$ cat src/rtl/matmul_pkg.sv
// rtl/matmul_pkg.sv - shared widths, FSM states and step-to-index decode for the 2x2 matmul sequencer
package matmul_pkg;

  localparam int DW_DEF  = 4;
  localparam int OW_DEF  = 2 * DW_DEF;
  localparam int N_STEPS = 8;

  typedef enum logic [1:0] {IDLE, CALC, DONE} state_t;

  // Step k = {i, j, kk}: A is indexed [i][kk], B is indexed [kk][j].
  function automatic logic a_row(input logic [2:0] k);
    return k[2];
  endfunction

  function automatic logic a_col(input logic [2:0] k);
    return k[0];
  endfunction

  function automatic logic b_row(input logic [2:0] k);
    return k[0];
  endfunction

  function automatic logic b_col(input logic [2:0] k);
    return k[1];
  endfunction

  function automatic logic [1:0] c_idx(input logic [2:0] k);
    return k[2:1];
  endfunction

endpackage

$ cat src/rtl/matmul_mac.sv
// rtl/matmul_mac.sv - shared DWxDW multiplier with OW-bit accumulate, purely combinational
module matmul_mac #(
  parameter int DW = 4,
  parameter int OW = 8
) (
  input  logic [DW-1:0] a,
  input  logic [DW-1:0] b,
  input  logic [OW-1:0] acc,
  input  logic          first,
  output logic [OW-1:0] result
);

  logic [2*DW-1:0] p;
  logic [OW-1:0]   p_ext;

  assign p      = a * b;
  assign p_ext  = OW'(p);
  // Carry out of the OW-bit sum is dropped to match the combinational reference.
  assign result = first ? p_ext : acc + p_ext;

endmodule

$ cat src/rtl/matmul2x2_seq.sv
// rtl/matmul2x2_seq.sv - time-multiplexed 2x2 matrix multiplier, one MAC over eight steps
module matmul2x2_seq
  import matmul_pkg::*;
#(
  parameter int DW = DW_DEF,
  parameter int OW = OW_DEF
) (
  input  logic          clk,
  input  logic          rst_n,
  input  logic          in_valid,
  output logic          in_ready,
  input  logic [4*DW-1:0] a_mat,
  input  logic [4*DW-1:0] b_mat,
  output logic          out_valid,
  input  logic          out_ready,
  output logic [4*OW-1:0] c_mat,
  output logic          busy
);

  state_t          state_q, state_d;
  logic [2:0]      k_q;
  logic [OW-1:0]   acc_q;
  logic [4*DW-1:0] a_q, b_q;
  logic [4*OW-1:0] c_q;

  logic [1:0]      a_idx, b_idx;
  logic [DW-1:0]   a_el, b_el;
  logic [OW-1:0]   mac_result;

  assign in_ready  = (state_q == IDLE);
  assign out_valid = (state_q == DONE);
  assign busy      = (state_q != IDLE);
  assign c_mat     = c_q;

  assign a_idx = {a_row(k_q), a_col(k_q)};
  assign b_idx = {b_row(k_q), b_col(k_q)};
  assign a_el  = a_q[DW*a_idx +: DW];
  assign b_el  = b_q[DW*b_idx +: DW];

  matmul_mac #(.DW(DW), .OW(OW)) u_mac (
    .a      (a_el),
    .b      (b_el),
    .acc    (acc_q),
    .first  (~k_q[0]),
    .result (mac_result)
  );

  always_comb begin
    state_d = state_q;
    case (state_q)
      IDLE:    if (in_valid) state_d = CALC;
      CALC:    if (k_q == 3'(N_STEPS - 1)) state_d = DONE;
      DONE:    if (out_ready) state_d = IDLE;
      default: state_d = IDLE;
    endcase
  end

  always_ff @(posedge clk) begin
    if (!rst_n) begin
      state_q <= IDLE;
      k_q     <= '0;
      acc_q   <= '0;
      a_q     <= '0;
      b_q     <= '0;
      c_q     <= '0;
    end else begin
      state_q <= state_d;
      if (state_q == IDLE && in_valid) begin
        a_q <= a_mat;
        b_q <= b_mat;
      end
      if (state_q == CALC) begin
        // k wraps 7 -> 0 on the last step, leaving it ready for the next job.
        k_q <= k_q + 3'd1;
        if (k_q[0]) c_q[OW*c_idx(k_q) +: OW] <= mac_result;
        else        acc_q <= mac_result;
      end
    end
  end

endmodule
$ cat config.mk
export PLATFORM = ihp-sg13g2
export DESIGN_NAME = matmul2x2_seq
export DESIGN_NICKNAME = d
export VERILOG_FILES = /design/src/rtl/matmul_pkg.sv /design/src/rtl/matmul_mac.sv /design/src/rtl/matmul2x2_seq.sv
export SDC_FILE = /design/constraint.sdc
export NUM_CORES = 1
export LEC_CHECK = 0
export CORE_MARGIN = 20
export CORE_UTILIZATION = 60
export CTS_CLUSTER_DIAMETER = 30
export DETAILED_ROUTE_END_ITERATION = 16
export DONT_BUFFER_PORTS = 1
export PLACE_DENSITY = 0.78
export SETUP_SLACK_MARGIN = 0.2
export SYNTH_ARGS = -nofsm -noshare
export SYNTH_HDL_FRONTEND = slang
export SYNTH_HIERARCHICAL = 1
export SYNTH_SLANG_ARGS = --single-unit
$ cat constraint.sdc
create_clock -name clk -period 3.3 [get_ports clk]
set_input_delay 0.33 -clock clk [delete_from_list [all_inputs] [get_ports clk]]
set_output_delay 0.33 -clock clk [all_outputs]
set_load 0.01 [all_outputs]
$ cat ihp-sg13g2_excerpts/config.mk
# Excerpt of ihp-sg13g2/config.mk
# A value set with ?= is a default, which the design's own settings replace.
export DONT_USE_CELLS += \
sg13g2_lgcp_1 \
sg13g2_sighold \
sg13g2_slgcp_1 \
sg13g2_dfrbp_2
export IO_PLACER_V ?= Metal2
export IO_PLACER_H ?= Metal3
export CORE_MARGIN ?= 17.5
export PLACE_DENSITY ?= 0.65
export MIN_ROUTING_LAYER    ?= Metal2
export MAX_ROUTING_LAYER    ?= Metal5
$ cat ihp-sg13g2_excerpts/tech.lef
# Excerpt of ihp-sg13g2/lef/sg13g2_tech.lef
LAYER Metal2
  TYPE ROUTING ;
  DIRECTION VERTICAL ;
  PITCH 0.48 ;
  WIDTH 0.20 ;
END Metal2
LAYER Metal3
  TYPE ROUTING ;
  DIRECTION HORIZONTAL ;
  PITCH 0.42 ;
  WIDTH 0.20 ;
END Metal3
LAYER Metal4
  TYPE ROUTING ;
  DIRECTION VERTICAL ;
  PITCH 0.48 ;
  WIDTH 0.20 ;
END Metal4
LAYER Metal5
  TYPE ROUTING ;
  DIRECTION HORIZONTAL ;
  PITCH 0.42 ;
  WIDTH 0.20 ;
END Metal5
# Excerpt of ihp-sg13g2/lef/sg13g2_stdcell.lef
SITE CoreSite
  CLASS CORE ;
  SIZE 0.48 BY 3.78 ;
END CoreSite
$ cat ihp-sg13g2_excerpts/setRC.tcl
# Excerpt of ihp-sg13g2/setRC.tcl
# kohm/um and pF/um, for estimates until the routed wires are extracted.
set_layer_rc -layer Metal2 -resistance 2.53519E-03 -capacitance 1.69121E-04
set_layer_rc -layer Metal3 -resistance 1.54329E-03 -capacitance 1.82832E-04
set_layer_rc -layer Metal4 -resistance 6.31424E-04 -capacitance 1.66454E-04
set_layer_rc -layer Metal5 -resistance 6.84051E-04 -capacitance 8.57431E-05
set_wire_rc -signal -resistance 2.07259E-03 -capacitance 1.73072E-04
set_wire_rc -clock -resistance 2.48603E-03 -capacitance 1.44812E-04
$ cat ihp-sg13g2_excerpts/cells.lib
/* Excerpt of the cell library that the flow read, with its values unchanged. It holds, for a
   selection of cell families, the type with the most instances after synthesis (run 1). It also
   covers part of the worst setup path after synthesis (run 1). Some of that path's arcs have their
   delay table, in full. Where several tables fit an arc's edges, the slowest sets its delay; tables
   that set no delay on this path are left out. Other cells, attributes and tables are omitted. */
/* ihp-sg13g2/lib/sg13g2_stdcell_typ_1p20V_25C.lib */
library (sg13g2_stdcell_typ_1p20V_25C) {
  delay_model : table_lookup;
  capacitive_load_unit (1,pf);
  leakage_power_unit : "1pW";
  time_unit : "1ns";
  voltage_unit : "1V";
  nom_temperature : 25;
  nom_voltage : 1.2;
  operating_conditions (sg13g2_stdcell_typ_1p20V_25C) {
    process : 1;
    temperature : 25;
    voltage : 1.2;
  }
  lu_table_template (TIMING_DELAY_7x7ds1) {
    variable_1 : input_net_transition;
    variable_2 : total_output_net_capacitance;
  }
  cell (sg13g2_a21oi_1) {
    area : 9.072;
    cell_leakage_power : 114.477;
    pin (Y) {
      direction : "output";
      function : "!((A1*A2)+B1)";
    }
    pin (A1) {
      direction : "input";
      capacitance : 0.00301392;
    }
    pin (A2) {
      direction : "input";
      capacitance : 0.00304949;
    }
    pin (B1) {
      direction : "input";
      capacitance : 0.00287829;
    }
  }
  cell (sg13g2_a221oi_1) {
    area : 14.5152;
    pin (Y) {
      direction : "output";
      function : "!((A1*A2)+(B1*B2)+C1)";
      timing () {
        related_pin : "A2";
        timing_sense : negative_unate;
        timing_type : combinational;
        when : "(A1 * B1 * !B2 * !C1)";
        cell_rise (TIMING_DELAY_7x7ds1) {
          index_1 ("0.0186, 0.0966, 0.174, 0.3294, 0.6408, 1.263, 2.5074");
          index_2 ("0.001, 0.0234, 0.039, 0.0648, 0.108, 0.18, 0.3");
          values ( \
            "0.118621, 0.318279, 0.455509, 0.682144, 1.06126, 1.69295, 2.74547", \
            "0.148888, 0.349803, 0.48724, 0.714417, 1.09371, 1.72585, 2.77782", \
            "0.16945, 0.373222, 0.510878, 0.738071, 1.11769, 1.74922, 2.80309", \
            "0.200227, 0.415539, 0.554807, 0.782205, 1.16219, 1.79458, 2.84683", \
            "0.241427, 0.486626, 0.633852, 0.867223, 1.24912, 1.88153, 2.93511", \
            "0.2868, 0.592015, 0.759565, 1.01333, 1.41199, 2.05194, 3.10514", \
            "0.339234, 0.742133, 0.949066, 1.24206, 1.68704, 2.36914, 3.44898" \
          );
        }
      }
    }
    pin (A1) {
      direction : "input";
      capacitance : 0.00296655;
    }
    pin (A2) {
      direction : "input";
      capacitance : 0.00300247;
    }
    pin (B1) {
      direction : "input";
      capacitance : 0.00292453;
    }
    pin (B2) {
      direction : "input";
      capacitance : 0.00302059;
    }
    pin (C1) {
      direction : "input";
      capacitance : 0.0028559;
    }
  }
  cell (sg13g2_dfrbpq_1) {
    area : 48.9888;
    cell_leakage_power : 510.516;
    pin (Q) {
      direction : "output";
      function : "IQ";
      timing () {
        related_pin : "CLK";
        timing_sense : non_unate;
        timing_type : rising_edge;
        cell_rise (TIMING_DELAY_7x7ds1) {
          index_1 ("0.0186, 0.0966, 0.174, 0.3294, 0.6408, 1.263, 2.5074");
          index_2 ("0.001, 0.0234, 0.039, 0.0648, 0.108, 0.18, 0.3");
          values ( \
            "0.156312, 0.221556, 0.264872, 0.336742, 0.456284, 0.655461, 0.98727", \
            "0.193883, 0.259702, 0.303134, 0.374646, 0.494267, 0.693571, 1.02603", \
            "0.219552, 0.28525, 0.328671, 0.400172, 0.519756, 0.718981, 1.05283", \
            "0.258003, 0.323679, 0.367198, 0.438686, 0.558207, 0.75734, 1.0894", \
            "0.313349, 0.378983, 0.422406, 0.494019, 0.613563, 0.812697, 1.14462", \
            "0.389671, 0.455303, 0.498808, 0.570266, 0.689911, 0.889149, 1.22102", \
            "0.492522, 0.55849, 0.601935, 0.673454, 0.793027, 0.992345, 1.32417" \
          );
        }
      }
    }
    pin (CLK) {
      direction : "input";
      capacitance : 0.00276968;
    }
    pin (D) {
      direction : "input";
      capacitance : 0.00141962;
    }
    pin (RESET_B) {
      direction : "input";
      capacitance : 0.00508666;
    }
    ff (IQ,IQN) {
      clear : "RESET_B'";
      clocked_on : "CLK";
      next_state : "D";
    }
  }
  cell (sg13g2_mux4_1) {
    area : 38.1024;
    pin (X) {
      direction : "output";
      function : "(A0*(!S0*!S1))+(A1*(S0*!S1))+(A2*(!S0*S1))+(A3*(S0*S1))";
      timing () {
        related_pin : "S1";
        timing_sense : positive_unate;
        timing_type : combinational;
        when : "(!A1 * A3 * S0)";
        cell_rise (TIMING_DELAY_7x7ds1) {
          index_1 ("0.0186, 0.0966, 0.174, 0.3294, 0.6408, 1.263, 2.5074");
          index_2 ("0.001, 0.0234, 0.039, 0.0648, 0.108, 0.18, 0.3");
          values ( \
            "0.0714862, 0.151422, 0.196118, 0.268271, 0.388302, 0.58796, 0.920707", \
            "0.103251, 0.183296, 0.228265, 0.300632, 0.420646, 0.62035, 0.952918", \
            "0.123719, 0.20492, 0.25008, 0.322731, 0.442776, 0.642655, 0.975288", \
            "0.151927, 0.23645, 0.281738, 0.354364, 0.474943, 0.674875, 1.00739", \
            "0.190877, 0.283406, 0.328524, 0.401289, 0.521714, 0.72145, 1.05466", \
            "0.242441, 0.349965, 0.397112, 0.470307, 0.589741, 0.790534, 1.12287", \
            "0.310828, 0.439547, 0.492397, 0.568034, 0.689024, 0.890243, 1.22302" \
          );
        }
      }
    }
    pin (A0) {
      direction : "input";
      capacitance : 0.0027824;
    }
    pin (A1) {
      direction : "input";
      capacitance : 0.00275974;
    }
    pin (A2) {
      direction : "input";
      capacitance : 0.00278105;
    }
    pin (A3) {
      direction : "input";
      capacitance : 0.00284281;
    }
    pin (S0) {
      direction : "input";
      capacitance : 0.00824878;
    }
    pin (S1) {
      direction : "input";
      capacitance : 0.00501805;
    }
  }
  cell (sg13g2_nand3_1) {
    area : 9.072;
    cell_leakage_power : 87.1848;
    pin (Y) {
      direction : "output";
      function : "!(A*B*C)";
    }
    pin (A) {
      direction : "input";
      capacitance : 0.00287977;
    }
    pin (B) {
      direction : "input";
      capacitance : 0.00300949;
    }
    pin (C) {
      direction : "input";
      capacitance : 0.00297917;
    }
  }
  cell (sg13g2_o21ai_1) {
    area : 9.072;
    cell_leakage_power : 126.64;
    pin (Y) {
      direction : "output";
      function : "!((A1+A2)*B1)";
    }
    pin (A1) {
      direction : "input";
      capacitance : 0.00337155;
    }
    pin (A2) {
      direction : "input";
      capacitance : 0.0033406;
    }
    pin (B1) {
      direction : "input";
      capacitance : 0.00320963;
    }
  }
}
Use of the excerpt's cells after synthesis (run 1)
{"lib_cell": "dfrbpq_1", "n": 77, "total_area_um2": 3772.1}
{"lib_cell": "o21ai_1", "n": 57, "total_area_um2": 517.1}
{"lib_cell": "a21oi_1", "n": 55, "total_area_um2": 499.0}
{"lib_cell": "nand3_1", "n": 47, "total_area_um2": 426.4}
{"lib_cell": "mux4_1", "n": 8, "total_area_um2": 304.8}
{"lib_cell": "a221oi_1", "n": 6, "total_area_um2": 87.1}
{"lib_cell": "types not in the excerpt (32)", "n": 265, "total_area_um2": 2975.4}
{"lib_cell": "all cells", "n": 515, "total_area_um2": 8581.9}

Slew, load and delay along the worst setup path after synthesis (run 1)
No wires, ideal clock.
{"block": "synth_path_start", "kind": "register to register", "launch_clock_arrival_ns": 0.0000}
{"lib_cell": "dfrbpq_1", "pins": "CLK->Q", "edges": "rise->rise", "input_transition_ns": 0.0000, "output_load_pF": 0.0176, "arc_delay_ns": 0.1957, "out_arrival_ns": 0.1957}
{"lib_cell": "buf_2", "pins": "A->X", "edges": "rise->rise", "input_transition_ns": 0.0810, "output_load_pF": 0.0584, "arc_delay_ns": 0.1733, "out_arrival_ns": 0.3690}
{"lib_cell": "buf_2", "pins": "A->X", "edges": "rise->rise", "input_transition_ns": 0.1278, "output_load_pF": 0.0433, "arc_delay_ns": 0.1695, "out_arrival_ns": 0.5386}
{"lib_cell": "mux4_1", "pins": "S1->X", "edges": "rise->rise", "input_transition_ns": 0.0984, "output_load_pF": 0.0145, "arc_delay_ns": 0.1519, "out_arrival_ns": 0.6904}
{"lib_cell": "buf_2", "pins": "A->X", "edges": "rise->rise", "input_transition_ns": 0.0790, "output_load_pF": 0.0302, "arc_delay_ns": 0.1303, "out_arrival_ns": 0.8208}
{"lib_cell": "nand2_1", "pins": "B->Y", "edges": "rise->fall", "input_transition_ns": 0.0730, "output_load_pF": 0.0082, "arc_delay_ns": 0.0850, "out_arrival_ns": 0.9058}
{"lib_cell": "xnor2_1", "pins": "B->Y", "edges": "fall->fall", "input_transition_ns": 0.0662, "output_load_pF": 0.0051, "arc_delay_ns": 0.1083, "out_arrival_ns": 1.0141}
{"lib_cell": "xnor2_1", "pins": "B->Y", "edges": "fall->fall", "input_transition_ns": 0.0566, "output_load_pF": 0.0108, "arc_delay_ns": 0.1280, "out_arrival_ns": 1.1421}
{"lib_cell": "xor2_1", "pins": "A->X", "edges": "fall->fall", "input_transition_ns": 0.0862, "output_load_pF": 0.0115, "arc_delay_ns": 0.1421, "out_arrival_ns": 1.2841}
{"lib_cell": "nor3_1", "pins": "C->Y", "edges": "fall->rise", "input_transition_ns": 0.0995, "output_load_pF": 0.0088, "arc_delay_ns": 0.1520, "out_arrival_ns": 1.4362}
{"lib_cell": "a21oi_2", "pins": "B1->Y", "edges": "rise->fall", "input_transition_ns": 0.1559, "output_load_pF": 0.0142, "arc_delay_ns": 0.0760, "out_arrival_ns": 1.5121}
{"lib_cell": "a221oi_1", "pins": "A2->Y", "edges": "fall->rise", "input_transition_ns": 0.0773, "output_load_pF": 0.0143, "arc_delay_ns": 0.2603, "out_arrival_ns": 1.7724}
{"lib_cell": "a21oi_2", "pins": "A2->Y", "edges": "rise->fall", "input_transition_ns": 0.2453, "output_load_pF": 0.0198, "arc_delay_ns": 0.1528, "out_arrival_ns": 1.9252}
{"lib_cell": "a221oi_1", "pins": "A2->Y", "edges": "fall->rise", "input_transition_ns": 0.1011, "output_load_pF": 0.0059, "arc_delay_ns": 0.1941, "out_arrival_ns": 2.1193}
{"lib_cell": "a21oi_1", "pins": "B1->Y", "edges": "rise->fall", "input_transition_ns": 0.1440, "output_load_pF": 0.0026, "arc_delay_ns": 0.0575, "out_arrival_ns": 2.1768}
{"lib_cell": "or4_1", "pins": "A->X", "edges": "fall->fall", "input_transition_ns": 0.0493, "output_load_pF": 0.0054, "arc_delay_ns": 0.2137, "out_arrival_ns": 2.3905}
{"lib_cell": "and2_1", "pins": "A->X", "edges": "fall->fall", "input_transition_ns": 0.0498, "output_load_pF": 0.0111, "arc_delay_ns": 0.0952, "out_arrival_ns": 2.4856}
{"lib_cell": "mux2_1", "pins": "A0->X", "edges": "fall->fall", "input_transition_ns": 0.0457, "output_load_pF": 0.0014, "arc_delay_ns": 0.1096, "out_arrival_ns": 2.5952}
{"block": "synth_capture", "t_arrival_ns": 2.5952, "required_ns": 3.1782, "path_slack_ns": 0.5830}

==> summary.txt, run 1 <==
Clock tree
  • Clk buf depth: 2
  • # hold bufs at CTS: 0
  • CTS root buffer: buf_4
  • CTS Sinks: 77
  • Worst skew pair latency: between 300 and 400 ps
  • Reg clk slew, reported paths: roughly 30 ps
  • CTS Buf Count: 17
  • CTS tree: done
  • CTS HTree Levels: 4

Synth
  • Sequential area share after synthesis: between 40% and 50%
  • Top post-synthesis cells by area: dfrbpq_1 44%, mux2_1 6.8%, o21ai_1 6.0%, a21oi_1 5.8%, nand3_1 5.0%
  • Netlist Area Pre-Place: around 8600 sq um
  • Synth area leader: dfrbpq_1
  • Yosys cell types: 38
  • Post-synth top area share: a little over two fifths
  • Flop and latch count out of synthesis: slightly below 80
  • Synth Warn #: 4
  • Commonest cells in the netlist: 77 x dfrbpq_1, 57 x o21ai_1, 55 x a21oi_1
  • Syn Area/Cell: 16.7 sq um
  • Primary FF master, synth: dfrbpq_1
  • Synth Instances: about 520
  • Most numerous cell in the Yosys netlist: dfrbpq_1

Timing
  • Fin. Hold Viols: 0
  • Slew @ Worst Pin: 689 ps
  • Pins over their fanout limit: 1
  • Hold_ws: approximately 110 ps
  • Slew HR: a little over 70%
  • Tcrit/Tclk final: around 87%
  • Pins over their slew limit: 0
  • Setup TNS: 0 ps
  • Final Skew: between 5 and 6 ps
  • # setup viols final: 0
  • Maximum clock rate: between 300 and 400 MHz
  • RSZ-0062 raised after global routing: false
  • Tmin final: ~2900 ps

Min path
  • HP Class: in -> reg

Floorplan
  • Initial cell density of the core: between 60% and 70%
  • Core footprint: 13,500 sq um
  • Die Y: 160 um
  • # Taps: 0
  • Die footprint: about 25,000 sq um
  • FP Rows: 30
  • Die X: 160 um
  • IO Pins: between 70 and 80

Layout
  • N_diodes: 0
  • # nets final: ~660
  • Area delta synth->final: 10.4%
  • Layout cell share with drive strength beyond 1: 5.48%
  • Fill cells: 630
  • Final core utilization: 70.2%

Global route
  • Largest net degree at the start of global routing: 42
  • Initial antenna violation count: 0
  • GRT Overall Usage: under 10%
  • First-pass GRT wire length: 24,400 um
  • Grt ovf: 0
  • Vias in the first global route: around 3.8k

Routing
  • Post-route DRC violation count: 0
  • Drt initial violations: about 280
  • Antenna viol nets, final: 0
  • Metal4 wire length: 661 um
  • WL/cell: ~25 um
  • Vias/cell: between 6 and 7
  • DR pass1 iterations: 4
  • DRT Wirelength: around 16,000 um
  • Wire length on Metal3: 6740 um
  • Via count: slightly below 4k
  • Metal2 WL: a little over 8000 um

Setup path
  • Crit-path max FO: 8
  • Critical path class: reg -> reg
  • CP endpoint kind: register
  • CP Launch Type: register
  • Data required, critical path: ~3500 ps
  • Worst Path Arrival: a little over 3000 ps

Placement
  • Number of buffers added on ports: 0
  • GP Congestion: around 0.53
  • Hpwl dp: about 12,000 um

Status
  • Failing checks: max-fanout violations
  • Status: finished, violations left

Power
  • Leakage: around 300 nW
  • Worst vdd ir: 4.00 mV
  • PD cells: ~220 nW/um^2

Flow run
  • Max-Cap Viols: 0
[what timing repair did]
item                       CTS  global route
setup buffers                0            10
cloned                       0             0
gates resized for setup      1             5
setup endpoints to repair    3             9
pin swaps                    0             2
[power by group]
group          switching (mW)  internal [mW]
Clock                   0.251          0.368
Sequential             0.0142           1.29
Combinational          0.0934         0.0596
Total                   0.359           1.72
[layout make-up]
class	instances	area [sq um]	area share (%)
Multi-Input combinational cell	383	4280	45.2
Sequential cell	77	3780	39.9
Tie cell	77	559	5.90
Clock buffer	17	392	4.14
Timing Repair Buffer	52	385	4.06
Inverter	12	67.1	0.709
Clock inverter	3	16.3	0.172
[cells by family after synthesis]
logic type                synth area share [%]
other                                   0.0846
AOI/OAI and AO/OA                         14.7
buffers and inverters                     6.26
and+or+nand+nor                           20.6
muxes                                     10.5
DFF                                       44.0
xor gates and xnor gates                  3.89
[cell usage in the layout, fill, tap and decap left out, types with 13 or more instances in the layout]
cell	instances
buf_1	48
nor2_1	13
dfrbpq_1	75
o21ai_1	57
inv_1	14
nand2_1	21
a21oi_1	55
tiehi	77
nand3_1	47
buf_8	16
mux2_1	32
xnor2_1	18
and2_1	46
[state kept, by name, indices dropped and copies added, names as in the netlist]
| name | count |
|---|---|
| c_mat | 32 |
| a_q | 16 |
| b_q | 16 |
| acc_q | 8 |
| k_q | 3 |
| state_q | 2 |
[worst paths after layout]
kind,start,end,slack [ps],cells past startpoint
worst min-delay path,a_mat[2],a_q[2],110,2
worst max-delay path,k_q[0],c_mat[31],420,16
worst min register to register,a_q[10],a_q[10],310,2
worst max register to register,k_q[0],c_mat[31],420,16
[worst max-delay path, cell delays in order, from the launching register on]
cell and delay [ps]:
dfrbpq_2 270, mux4_1 360, buf_1 170, nand2_1 100, a21oi_1 60, nor4_2 230, nand2_1 160, a22oi_1 170
nor3_2 100, a221oi_1 160, buf_2 120, a21oi_2 100, a221oi_1 230, a21oi_1 80, or4_1 220, and2_1 110
mux2_1 120
[metrics by stage]
step	setup slack (ps)	instance area [sq um]	instances	total power, mW
2_1_floorplan	583	9130	591	1.45
3_3_place_gp	357	8970	591	1.46
3_5_place_dp	219	8970	591	1.47
4_1_cts	277	9380	611	2.09
5_1_grt	242	9470	621	2.15
6_report	418	9470	621	2.08
[routing by layer]
| layer | up-vias | GRT usage (%) | share of wire, % |
|---|---|---|---|
| Metal1 | 2031 | - | - |
| Metal2 | 1789 | 21.5 | 53 |
| Metal3 | 138 | 12.9 | 43 |
| Metal4 | 0 | 0.0709 | 4.2 |
| Metal5 | - | 0 | 0 |
(Power assumes the default switching activity.)
==> run 2: changes to the inputs <==
- CELL_PAD_IN_SITES_DETAIL_PLACEMENT: default -> 2
- CELL_PAD_IN_SITES_GLOBAL_PLACEMENT: default -> 2
- CORE_UTILIZATION: 60 -> 42
- PLACE_DENSITY: 0.78 -> 0.81
==> summary.txt, run 2 (synthesized netlist as in run 1, its figures left out) <==
Floorplan
  • Die X: 183 um (was 160 um)
  • Core footprint: 19,900 sq um (was 13,500 sq um)
  • IO Pins: 71 (unchanged)
  • Die Y: 183 um (was 160 um)
  • Initial cell density of the core: 43.0% (was 63.6%)
  • FP Rows: 37 (was 30)
  • Die footprint: 33,500 sq um (was 25,500 sq um)
  • # Taps: 0 (unchanged)

Min path
  • Min-delay src: a_mat[9] (was a_mat[2])
  • Hold endpoint: a_q[9] (was a_q[2])
  • WHS Path Cells: 2 (unchanged)
  • HP Class: in -> reg (unchanged)

Timing
  • Setup TNS: 0 ps (unchanged)
  • # setup viols final: 0 (unchanged)
  • Slew HR: 71.9% (was 72.5%)
  • Slew @ Worst Pin: 704 ps (was 689 ps)
  • Maximum clock rate: 339 MHz (was 347 MHz)
  • Fin. Hold Viols: 0 (unchanged)
  • RSZ-0062 raised after global routing: false (unchanged)
  • Final Skew: 5.76 ps (was 5.72 ps)
  • Tcrit/Tclk final: 89.3% (was 87.3%)
  • Pins over their fanout limit: 1 (unchanged)
  • Tmin final: 2950 ps (was 2880 ps)
  • Pins over their slew limit: 0 (unchanged)

Layout
  • # nets final: 662 (was 656)
  • Area delta synth->final: 15.2% (was 10.4%)
  • Layout cell share with drive strength beyond 1: 5.42% (was 5.48%)
  • Most common cell after layout, fill and taps aside: tiehi (unchanged)
  • Final core utilization: 49.6% (was 70.2%)
  • N_diodes: 0 (unchanged)
  • Finished Cell Area: 9890 sq um (was 9470 sq um)
  • Final cell count without fillers: 627 (was 621)
  • Max reg flops: 32 (unchanged)
  • Most frequent cells in the layout: 77 x tiehi, 75 x dfrbpq_1, 57 x o21ai_1, 55 x a21oi_1, 53 x buf_1 (was 77 x tiehi, 75 x dfrbpq_1, 57 x o21ai_1, 55 x a21oi_1, 48 x buf_1)

Power
  • Worst vdd ir: 4.17 mV (was 4.00 mV)
  • Power share of the combinational group: 6.6% (was 7.4%)
  • Total chip power: 2.52 mW (was 2.08 mW)
  • Leakage: 668 nW (was 300 nW)
  • Switch share: 17.0% (was 17.2%)
  • Net Switching: 0.428 mW (was 0.359 mW)
  • Internal power: 2.09 mW (was 1.72 mW)
  • PD cells: 254 nW/um^2 (was 220 nW/um^2)
  • Sequential share of power: 52.2% (was 62.9%)
  • Clk pwr share: 41.2% (was 29.8%)

Placement
  • Area post-placement: 8980 sq um (was 8970 sq um)
  • Hpwl dp: 15,200 um (was 12,100 um)
  • Placed cells: 592 (was 591)
  • Number of buffers added on ports: 0 (unchanged)
  • GP Congestion: 0.510 (was 0.533)

Setup path
  • Critical-path top delay cell: mux4_1 (unchanged)
  • Flop2flop setup slack: 350 ps (was 420 ps)
  • CP Cell Sequence: mux4_1 -> buf_1 -> a21o_1 -> a21oi_1 -> nor4_2 -> nand2_1 -> o21ai_1 -> nor3_2 -> a221oi_1 -> buf_2 -> a21oi_2 -> a221oi_1 -> a21oi_1 -> or4_1 -> and2_1 -> mux2_1 (was mux4_1 -> buf_1 -> nand2_1 -> a21oi_1 -> nor4_2 -> nand2_1 -> a22oi_1 -> nor3_2 -> a221oi_1 -> buf_2 -> a21oi_2 -> a221oi_1 -> a21oi_1 -> or4_1 -> and2_1 -> mux2_1)
  • RR Endpoint: c_mat[7] (was c_mat[31])
  • Critical path class: reg -> reg (unchanged)
  • Data required, critical path: 3470 ps (was 3510 ps)
  • CP Launch Type: register (unchanged)
  • Worst-case reg-to-reg path depth: 16 (unchanged)
  • CP max stage delay: 310 ps (was 360 ps)
  • Worst Path Arrival: 3120 ps (was 3100 ps)
  • Crit-path max FO: 8 (unchanged)
  • R2r startpoint: k_q[0] (unchanged)
  • CP endpoint kind: register (unchanged)

Routing
  • Via count: 3,975 (was 3,958)
  • Post-route DRC violation count: 0 (unchanged)
  • WL/cell: 31.9 um (was 25.3 um)
  • Vias/cell: 6.34 (was 6.37)
  • Antenna viol nets, final: 0 (unchanged)
  • Drt initial violations: 215 (was 276)
  • DR pass1 iterations: 4 (unchanged)
  • DRT Wirelength: 20,000 um (was 15,700 um)

Flow run
  • Max-Cap Viols: 0 (unchanged)

Clock tree
  • Worst skew pair latency: 290 ps (was 330 ps)
  • CTS root buffer: buf_8 (was buf_4)
  • CTS Sinks: 77 (unchanged)
  • Reg clk slew, reported paths: 30 ps (about the same)
  • CTS HTree Levels: 4 (unchanged)
  • CTS tree: done (unchanged)
  • Clk buf depth: 2 (unchanged)
  • CTS Buf Count: 17 (unchanged)

Status
  • Failing checks: max-fanout violations (unchanged)
  • Status: finished, violations left (unchanged)

Global route
  • First-pass GRT wire length: 30,400 um (was 24,400 um)
  • Largest net degree at the start of global routing: 42 (unchanged)
  • Vias in the first global route: 4,223 (was 3,828)
  • Grt ovf: 0 (unchanged)
  • Initial antenna violation count: 0 (unchanged)
  • GRT Overall Usage: 7.95% (was 8.35%)
run 2: cell types whose count changed in the layout (fill, tap and decap cells not counted):
cell     before  now
buf_16        0   16
nand2_1      21   22
nand2_2       3    2
buf_8        16    2
buf_2         4    3
buf_1        48   53
run 2: power groups by stage:
stage | clock [mW] | sequential, mW | combinational, mW
2_1_floorplan | 0 | 1.31 | 0.140
3_3_place_gp | 0 | 1.32 | 0.147
3_5_place_dp | 0 | 1.32 | 0.154
4_1_cts | 1.05 | 1.31 | 0.154
5_1_grt | 1.09 | 1.31 | 0.183
6_report | 1.04 | 1.31 | 0.165
run 2: what timing repair did:
item                       in CTS  in global routing
setup endpoints to repair       8                 14
setup buffers                   1                 14
gates resized for setup         1                  2
hold buffers                    0                  0
pin swaps                       1                  1
run 2: layout make-up:
cell class / count / area, sq um
Multi-Input combinational cell: 383 / 4270
Inverter: 12 / 67.1
Tie cell: 77 / 559
Timing Repair Buffer: 58 / 450
Sequential cell: 77 / 3780
Fill cell: 1264 / 10000
Clock inverter: 3 / 16.3
Clock buffer: 17 / 749
run 2: how the worst max path moves through the flow:
stage | startpoint | to | slack [ps] | cells after the start
after floorplan | k_q[0] | c_mat[23] | 580 | 17
after global placement | k_q[0] | c_mat[23] | 310 | 15
after detailed placement | k_q[0] | c_mat[23] | 90 | 15
after CTS | k_q[1] | c_mat[7] | 200 | 15
after global routing | k_q[0] | c_mat[22] | 160 | 16
final | k_q[0] | c_mat[7] | 350 | 16
run 2: through the flow:
stage	setup slack (ps)	hold WS, ps
2_1_floorplan	583	285
3_3_place_gp	308	300
3_5_place_dp	90.4	304
4_1_cts	201	134
5_1_grt	156	124
6_report	354	150
run 2: critical path, delay by kind of cell (launching register included):
family	cells	cell delay, ps
muxes	2	430
DFF	1	240
AOI/OAI and AO/OA	7	970
and+or+nand+nor	5	880
buffers and inverters	2	300
run 2: metal layers:
layer | part of all wire, % | routed length (um) | up-vias | global-route usage, %
Metal1 | - | - | 2054 | -
Metal2 | 60 | 11900 | 1867 | 22.4
Metal3 | 39 | 7700 | 54 | 10.8
Metal4 | 1.7 | 340 | 0 | 0
Metal5 | 0 | 0 | - | 0
